==> src/rtl/mod_mem_arbiter_if.sv <==
// Bundles the fetch, data and memory handshakes of the unified-memory arbiter.
// slave is the arbiter's view; master is the core/memory environment's view.
interface mod_mem_arbiter_if #(
  parameter int ADDR_WIDTH = 32,
  parameter int DATA_WIDTH = 32
);
  logic                  if_req_i;
  logic [ADDR_WIDTH-1:0] if_addr_i;
  logic [DATA_WIDTH-1:0] if_rdata_o;
  logic                  if_ack_o;
  logic                  if_err_o;

  logic                  dm_req_i;
  logic                  dm_we_i;
  logic [ADDR_WIDTH-1:0] dm_addr_i;
  logic [DATA_WIDTH-1:0] dm_wdata_i;
  logic [DATA_WIDTH-1:0] dm_rdata_o;
  logic                  dm_ack_o;
  logic                  dm_err_o;

  logic                  mem_req_o;
  logic                  mem_we_o;
  logic [ADDR_WIDTH-1:0] mem_addr_o;
  logic [DATA_WIDTH-1:0] mem_wdata_o;
  logic [DATA_WIDTH-1:0] mem_rdata_i;
  logic                  mem_ack_i;

  logic                  busy_o;

  modport slave (
    input  if_req_i, if_addr_i,
    output if_rdata_o, if_ack_o, if_err_o,
    input  dm_req_i, dm_we_i, dm_addr_i, dm_wdata_i,
    output dm_rdata_o, dm_ack_o, dm_err_o,
    output mem_req_o, mem_we_o, mem_addr_o, mem_wdata_o,
    input  mem_rdata_i, mem_ack_i,
    output busy_o
  );

  modport master (
    output if_req_i, if_addr_i,
    input  if_rdata_o, if_ack_o, if_err_o,
    output dm_req_i, dm_we_i, dm_addr_i, dm_wdata_i,
    input  dm_rdata_o, dm_ack_o, dm_err_o,
    input  mem_req_o, mem_we_o, mem_addr_o, mem_wdata_o,
    output mem_rdata_i, mem_ack_i,
    input  busy_o
  );
endinterface

==> src/rtl/mod_mem_arbiter.sv <==
// Shares one single-port memory between instruction fetch and load/store.
// Data port has fixed priority; a watchdog aborts accesses the memory never acknowledges.
module mod_mem_arbiter #(
  parameter int ADDR_WIDTH = 32,
  parameter int DATA_WIDTH = 32,
  parameter int TIMEOUT    = 16
) (
  input  logic             clk_i,
  input  logic             rst_ni,
  mod_mem_arbiter_if.slave bus
);
  localparam int CNT_W = $clog2(TIMEOUT);
  localparam logic [CNT_W-1:0] CNT_ONE  = CNT_W'(1);
  localparam logic [CNT_W-1:0] CNT_LAST = CNT_W'(TIMEOUT - 1);

  typedef enum logic [1:0] {
    IDLE    = 2'd0,
    BUSY_DM = 2'd1,
    BUSY_IF = 2'd2
  } state_t;

  state_t                state_r;
  logic [CNT_W-1:0]      cnt_r;
  logic                  mem_req_r;
  logic                  mem_we_r;
  logic [ADDR_WIDTH-1:0] mem_addr_r;
  logic [DATA_WIDTH-1:0] mem_wdata_r;
  logic [DATA_WIDTH-1:0] if_rdata_r;
  logic                  if_ack_r;
  logic                  if_err_r;
  logic [DATA_WIDTH-1:0] dm_rdata_r;
  logic                  dm_ack_r;
  logic                  dm_err_r;
  logic                  busy_r;

  // A requester seeing its own ack this cycle is not re-granted until the next one.
  logic dm_elig_s;
  logic if_elig_s;
  logic timeout_s;
  logic done_s;

  assign dm_elig_s = bus.dm_req_i & ~dm_ack_r;
  assign if_elig_s = bus.if_req_i & ~if_ack_r;
  assign timeout_s = (cnt_r == CNT_LAST);
  assign done_s    = bus.mem_ack_i | timeout_s;

  // Arbitration FSM, watchdog counter and all registered outputs.
  always_ff @(posedge clk_i or negedge rst_ni) begin
    if (!rst_ni) begin
      state_r     <= IDLE;
      cnt_r       <= '0;
      mem_req_r   <= 1'b0;
      mem_we_r    <= 1'b0;
      mem_addr_r  <= '0;
      mem_wdata_r <= '0;
      if_rdata_r  <= '0;
      if_ack_r    <= 1'b0;
      if_err_r    <= 1'b0;
      dm_rdata_r  <= '0;
      dm_ack_r    <= 1'b0;
      dm_err_r    <= 1'b0;
      busy_r      <= 1'b0;
    end else begin
      if_ack_r <= 1'b0;
      if_err_r <= 1'b0;
      dm_ack_r <= 1'b0;
      dm_err_r <= 1'b0;
      case (state_r)
        IDLE: begin
          cnt_r <= '0;
          if (dm_elig_s) begin
            state_r     <= BUSY_DM;
            mem_req_r   <= 1'b1;
            mem_we_r    <= bus.dm_we_i;
            mem_addr_r  <= bus.dm_addr_i;
            mem_wdata_r <= bus.dm_wdata_i;
            busy_r      <= 1'b1;
          end else if (if_elig_s) begin
            state_r     <= BUSY_IF;
            mem_req_r   <= 1'b1;
            mem_we_r    <= 1'b0;
            mem_addr_r  <= bus.if_addr_i;
            mem_wdata_r <= '0;
            busy_r      <= 1'b1;
          end else begin
            state_r <= IDLE;
          end
        end
        BUSY_DM, BUSY_IF: begin
          if (done_s) begin
            // An ack coinciding with the last watchdog cycle still counts as success.
            state_r   <= IDLE;
            mem_req_r <= 1'b0;
            busy_r    <= 1'b0;
            cnt_r     <= '0;
            if (state_r == BUSY_DM) begin
              dm_ack_r <= 1'b1;
              dm_err_r <= ~bus.mem_ack_i;
              if (!bus.mem_ack_i) begin
                dm_rdata_r <= '0;
              end else if (!mem_we_r) begin
                dm_rdata_r <= bus.mem_rdata_i;
              end else begin
                dm_rdata_r <= dm_rdata_r;
              end
            end else begin
              if_ack_r   <= 1'b1;
              if_err_r   <= ~bus.mem_ack_i;
              if_rdata_r <= bus.mem_ack_i ? bus.mem_rdata_i : '0;
            end
          end else begin
            cnt_r <= cnt_r + CNT_ONE;
          end
        end
        default: begin
          state_r   <= IDLE;
          mem_req_r <= 1'b0;
          busy_r    <= 1'b0;
          cnt_r     <= '0;
        end
      endcase
    end
  end

  assign bus.mem_req_o   = mem_req_r;
  assign bus.mem_we_o    = mem_we_r;
  assign bus.mem_addr_o  = mem_addr_r;
  assign bus.mem_wdata_o = mem_wdata_r;
  assign bus.if_rdata_o  = if_rdata_r;
  assign bus.if_ack_o    = if_ack_r;
  assign bus.if_err_o    = if_err_r;
  assign bus.dm_rdata_o  = dm_rdata_r;
  assign bus.dm_ack_o    = dm_ack_r;
  assign bus.dm_err_o    = dm_err_r;
  assign bus.busy_o      = busy_r;
endmodule

==> src/flat_wrapper.sv <==
// flat-port wrapper written by rule: the top's interface ports become plain ports
module mod_mem_arbiter_flat 
#(
  parameter int ADDR_WIDTH = 32,
  parameter int DATA_WIDTH = 32,
  parameter int TIMEOUT    = 16
)
  (clk_i, rst_ni, bus_if_req_i, bus_if_addr_i, bus_if_rdata_o, bus_if_ack_o, bus_if_err_o, bus_dm_req_i, bus_dm_we_i, bus_dm_addr_i, bus_dm_wdata_i, bus_dm_rdata_o, bus_dm_ack_o, bus_dm_err_o, bus_mem_req_o, bus_mem_we_o, bus_mem_addr_o, bus_mem_wdata_o, bus_mem_rdata_i, bus_mem_ack_i, bus_busy_o);
  mod_mem_arbiter_if #(.ADDR_WIDTH(ADDR_WIDTH), .DATA_WIDTH(DATA_WIDTH)) bus_i ();
  input  logic clk_i;
  input  logic rst_ni;
  input wire logic [$bits(bus_i.if_req_i)-1:0] bus_if_req_i;
  input wire logic [$bits(bus_i.if_addr_i)-1:0] bus_if_addr_i;
  output wire logic [$bits(bus_i.if_rdata_o)-1:0] bus_if_rdata_o;
  output wire logic [$bits(bus_i.if_ack_o)-1:0] bus_if_ack_o;
  output wire logic [$bits(bus_i.if_err_o)-1:0] bus_if_err_o;
  input wire logic [$bits(bus_i.dm_req_i)-1:0] bus_dm_req_i;
  input wire logic [$bits(bus_i.dm_we_i)-1:0] bus_dm_we_i;
  input wire logic [$bits(bus_i.dm_addr_i)-1:0] bus_dm_addr_i;
  input wire logic [$bits(bus_i.dm_wdata_i)-1:0] bus_dm_wdata_i;
  output wire logic [$bits(bus_i.dm_rdata_o)-1:0] bus_dm_rdata_o;
  output wire logic [$bits(bus_i.dm_ack_o)-1:0] bus_dm_ack_o;
  output wire logic [$bits(bus_i.dm_err_o)-1:0] bus_dm_err_o;
  output wire logic [$bits(bus_i.mem_req_o)-1:0] bus_mem_req_o;
  output wire logic [$bits(bus_i.mem_we_o)-1:0] bus_mem_we_o;
  output wire logic [$bits(bus_i.mem_addr_o)-1:0] bus_mem_addr_o;
  output wire logic [$bits(bus_i.mem_wdata_o)-1:0] bus_mem_wdata_o;
  input wire logic [$bits(bus_i.mem_rdata_i)-1:0] bus_mem_rdata_i;
  input wire logic [$bits(bus_i.mem_ack_i)-1:0] bus_mem_ack_i;
  output wire logic [$bits(bus_i.busy_o)-1:0] bus_busy_o;
  assign bus_i.if_req_i = bus_if_req_i;
  assign bus_i.if_addr_i = bus_if_addr_i;
  assign bus_if_rdata_o = bus_i.if_rdata_o;
  assign bus_if_ack_o = bus_i.if_ack_o;
  assign bus_if_err_o = bus_i.if_err_o;
  assign bus_i.dm_req_i = bus_dm_req_i;
  assign bus_i.dm_we_i = bus_dm_we_i;
  assign bus_i.dm_addr_i = bus_dm_addr_i;
  assign bus_i.dm_wdata_i = bus_dm_wdata_i;
  assign bus_dm_rdata_o = bus_i.dm_rdata_o;
  assign bus_dm_ack_o = bus_i.dm_ack_o;
  assign bus_dm_err_o = bus_i.dm_err_o;
  assign bus_mem_req_o = bus_i.mem_req_o;
  assign bus_mem_we_o = bus_i.mem_we_o;
  assign bus_mem_addr_o = bus_i.mem_addr_o;
  assign bus_mem_wdata_o = bus_i.mem_wdata_o;
  assign bus_i.mem_rdata_i = bus_mem_rdata_i;
  assign bus_i.mem_ack_i = bus_mem_ack_i;
  assign bus_busy_o = bus_i.busy_o;
  mod_mem_arbiter #(.ADDR_WIDTH(ADDR_WIDTH), .DATA_WIDTH(DATA_WIDTH), .TIMEOUT(TIMEOUT)) u_core (.clk_i(clk_i), .rst_ni(rst_ni), .bus(bus_i));
endmodule
==> config.mk <==
export PLATFORM = ihp-sg13g2
export DESIGN_NAME = mod_mem_arbiter_flat
export DESIGN_NICKNAME = d
export VERILOG_FILES = /design/src/rtl/mod_mem_arbiter_if.sv /design/src/rtl/mod_mem_arbiter.sv /design/src/flat_wrapper.sv
export SDC_FILE = /design/constraint.sdc
export NUM_CORES = 1
export LEC_CHECK = 0
export BUFFER_PORTS_ARGS = -buffer_cell sg13g2_buf_1
export CAP_MARGIN = 10
export CORE_MARGIN = 22
export CORE_UTILIZATION = 46
export CTS_CLUSTER_DIAMETER = 50
export DETAILED_ROUTE_END_ITERATION = 16
export HOLD_SLACK_MARGIN = 0.06
export PLACE_DENSITY_LB_ADDON = 0.05
export SYNTH_ARGS = -nofsm -noshare
export SYNTH_HDL_FRONTEND = slang
export SYNTH_SLANG_ARGS = --single-unit
==> constraint.sdc <==
create_clock -name clk_i -period 0.86 [get_ports clk_i]
set_clock_uncertainty 0.05 [all_clocks]
set_input_delay 0.086 -clock clk_i [delete_from_list [all_inputs] [get_ports clk_i]]
set_output_delay 0.086 -clock clk_i [all_outputs]
set_load 0.02 [all_outputs]
==> impl_results.md <==
- Clock network latency to the later pin of the worst-skew pair: 0.37 ns
- Max-cap violations: 0
- Antenna violations before repair: 0
- Synth-to-Final Area Change: 74.9%
- Post-Syn Area: 11900 µm²
- Share of synthesized area spent on multiplexers: 0.0974
- Total of warnings raised by yosys: 1
- Endpoint kind of the worst setup timing path: register
- Count of endpoints failing setup in the final report: 140
- Category of cells accounting for the largest share of critical-path delay: buffers and inverters
- Routed wire length: 41100 µm
- Die width: 205 µm
- RSZ-0062 raised after global routing: yes
- Cell Chain, Critical Path: buf_8 > buf_1 > nor2_2 > buf_8 > buf_16 > nand3_1 > o21ai_1
- Setup Crit Path Kind: register to register
- DP Cell Count: approximately 980
- Synth area leader: dfrbpq_1
- Fraction of final layout cells sized beyond drive strength 1: 0.283
- H-Tree Depth: 5
- Power per cell area: approximately 1700 nW/µm²
- Die Outline Area: 42000 µm²
- Top-area cell type share of the netlist area: 0.576
- Arrival time of data at the critical path endpoint: 1.23 ns
- CP max FO: 8
- Starting density of the core: 0.467
- Placed instance area: 15100 µm²
- Max Clk Rate: between 900 and 1000 MHz
- Core Region: roughly 26000 µm²
- Final net count: 1323
- Worst slew pin tran: 0.236 ns
- Clock Sink Count: 140
- Global router's overall resource usage: 0.117
- Final period util: 1.23
- Synthesized-area fraction occupied by ao, oa, aoi and oai cells: 0.0801
- Port Buffers: approximately 270
- RD Place Congestion: 0.606
- Total gr overflow: 0
- Die height: 205 µm
- Cell with the most instances after synthesis: dfrbpq_1
- Final-layout worst hold slack: 0.0842 ns
- Distinct cells, synth: 22
- Layout Utilization: 0.816
- Sum of buffers and inverters on the critical path: 4
- Leakage component of the power: 0.571 µW
- Biggest area contributors in the synthesized netlist: dfrbpq_1, nand3_1, mux2_1, o21ai_1, inv_1
- Cell mode on critical path: buf_8
- Final Non-Filler Cells: 1200
- Failing checks: fanout limit, setup timing
- Number of nets produced by synthesis: 763
- Peak ir drop on the vdd network: roughly 0.025 V
- Pins Over Slew Limit: 0
- Category of the worst setup path launch point: register
- Register area share after synthesis: 0.576
- Number of instances in the synthesized netlist: between 600 and 700
- Final antenna-violating net count: 0
- Result of the run: finished, violations left
- Share of synthesized cell area in and, or, nand and nor gates: 0.148
- CTS buffer count: 49
- Post-route setup slack: -0.195 ns
- WP data required: 1.03 ns
- Number of well taps: 0
- Avg Synthesized Cell Area: 18.9 µm²
- Count of unresolved DRC violations after routing: 0
- Global-route wire length before repair: 55100 µm
- Worst R2R Setup Slack: -0.19 ns
- Clock transition at the register clock pins on the worst setup and hold paths after CTS: 0.03 ns
- Number of global-route vias before repair: around 7100
- DRT iter0 DRCs: 541
- Xor/xnor cell area share of the yosys netlist: 0.00365
- I/O Pins: between 200 and 300
- Critical Path Slowest Stage Cell: dfrbpq_2
- Clock tree from TritonCTS: built
- Main combinational cell family by area after synthesis: simple AND/OR/NAND/NOR gates
- Total Negative Setup Slacks: -17.31 ns
- Cell types with the highest counts after synthesis: dfrbpq_1, nand3_1, o21ai_1
- Router iterations before antenna repair: 5
- Min-delay worst type: input pin to register
- Most used flip-flop cell after synthesis: dfrbpq_1
- Root cell of the clock tree: buf_8
- Crit path time final: between 1 and 1.5 ns
- Worst slew margin: 0.906
- Post-detailed-placement half-perimeter wirelength: 25100 µm
- Antenna cells: 0
- Buffer depth of the longest clock path: 3
- Count of state elements after synthesis: 140
- Largest stage delay on the critical path: 0.19 ns
- Detailed-route via count: 7270
- Std cell rows: 42
- Pins over their fanout limit: 1
- Vias per std cell: 6.06
- Average wire per standard cell: roughly 34 µm
- Hold Vio Cnt, Final: 0
- Final Cell Area: 20800 µm²
- Pin count of the biggest net entering global routing: 17
==> registers in the layout, summed over array words and instances, names as in the netlist, 2 cells and up <==
signal,flops
u_core.bus.mem_wdata_o,32
u_core.state_r,2
u_core.bus.mem_addr_o,32
u_core.cnt_r,4
u_core.bus.dm_rdata_o,32
u_core.bus.if_rdata_o,32
==> tightest hold or removal path: cells and delay by family <==
family	cells	cell delay [ns]
buf+inv	2	0.32
simple gates	1	0.06
==> metal layers <==
layer | vias to the layer above | wire [µm] | GRT usage
Metal1 | 3437 | - | -
Metal2 | 3517 | 22400 | 0.304
Metal3 | 316 | 16600 | 0.172
Metal4 | 0 | 2120 | 0.00665
Metal5 | - | 0 | 0
==> placed cells by master, fill, tap and decap left out <==
cell	netlist	layout
xor2_1	2	2
nor2b_1	5	2
buf_1	8	208
inv_1	66	78
mux2_1	64	63
buf_4	11	6
a21oi_1	2	1
inv_2	1	1
buf_8	12	145
buf_2	29	96
nor3_2	0	2
nand2b_2	0	1
nand3_1	138	138
xnor2_1	1	1
nand2_1	4	3
nor2_2	0	1
or2_1	1	1
dlygate4sd3_1	0	132
dfrbpq_1	140	93
nand4_1	30	30
nor2_1	6	5
mux2_2	0	1
nor2b_2	0	3
dfrbpq_2	0	47
a21oi_2	2	3
buf_16	0	32
nand2_2	0	1
o21ai_1	100	100
nand2b_1	4	3
and2_1	1	1
==> layout make-up <==
| type | count | area, µm² |
|---|---|---|
| inverter | 67 | 367 |
| clock buffer | 50 | 1510 |
| timing repair buffer | 569 | 7980 |
| sequential | 140 | 6940 |
| clock inverter | 12 | 65.3 |
| fill | 808 | 4680 |
| multi-input combinational | 362 | 3970 |
==> worst paths after layout <==
kind | endpoint | depth (start not counted) | start
worst max-delay path | u_core.bus.mem_wdata_o[14] | 7 | u_core.state_r[1]
worst min-delay path | u_core.bus.dm_err_o | 3 | bus_mem_ack_i
worst max register to register | u_core.bus.mem_wdata_o[14] | 7 | u_core.state_r[1]
worst min register to register | u_core.bus.if_rdata_o[8] | 2 | u_core.bus.if_rdata_o[8]
max in group asynchronous | u_core.bus.mem_wdata_o[25] | 5 | rst_ni
min in group asynchronous | u_core.bus.mem_wdata_o[18] | 2 | rst_ni
==> cell families (layout without fill, tap and decap cells) <==
| family | Yosys count | in the layout |
|---|---|---|
| buffers and inverters | 127 | 698 |
| AOI/OAI and AO/OA | 104 | 104 |
| DFF | 140 | 140 |
| muxes | 64 | 64 |
| and+or+nand+nor | 191 | 191 |
| xor gates and xnor gates | 3 | 3 |
==> per-stage QoR <==
step           total power, µW  worst slack, ns
2_1_floorplan            19200          -0.0824
3_3_place_gp             22900           -0.140
6_report                 35900           -0.195
4_1_cts                  32900           -0.163
3_5_place_dp             23100           -0.270
5_1_grt                  37100           -0.258
==> power breakdown <==
part | internal (µW) | switching (µW) | total [µW]
sequential | 12700 | 1370 | 14100
combinational | 7720 | 6040 | 13800
clock | 5570 | 2490 | 8050
==> repair_timing <==
| action | CTS | global route |
|---|---|---|
| hold buffers | 132 | 0 |
| gates resized for setup | 104 | 199 |
| pin swaps | 61 | 56 |
| setup endpoints to repair | 186 | 248 |
| hold endpoints to repair | 131 | 0 |
| setup buffers | 16 | 15 |
No activity file was read; power rests on OpenSTA's default activity.
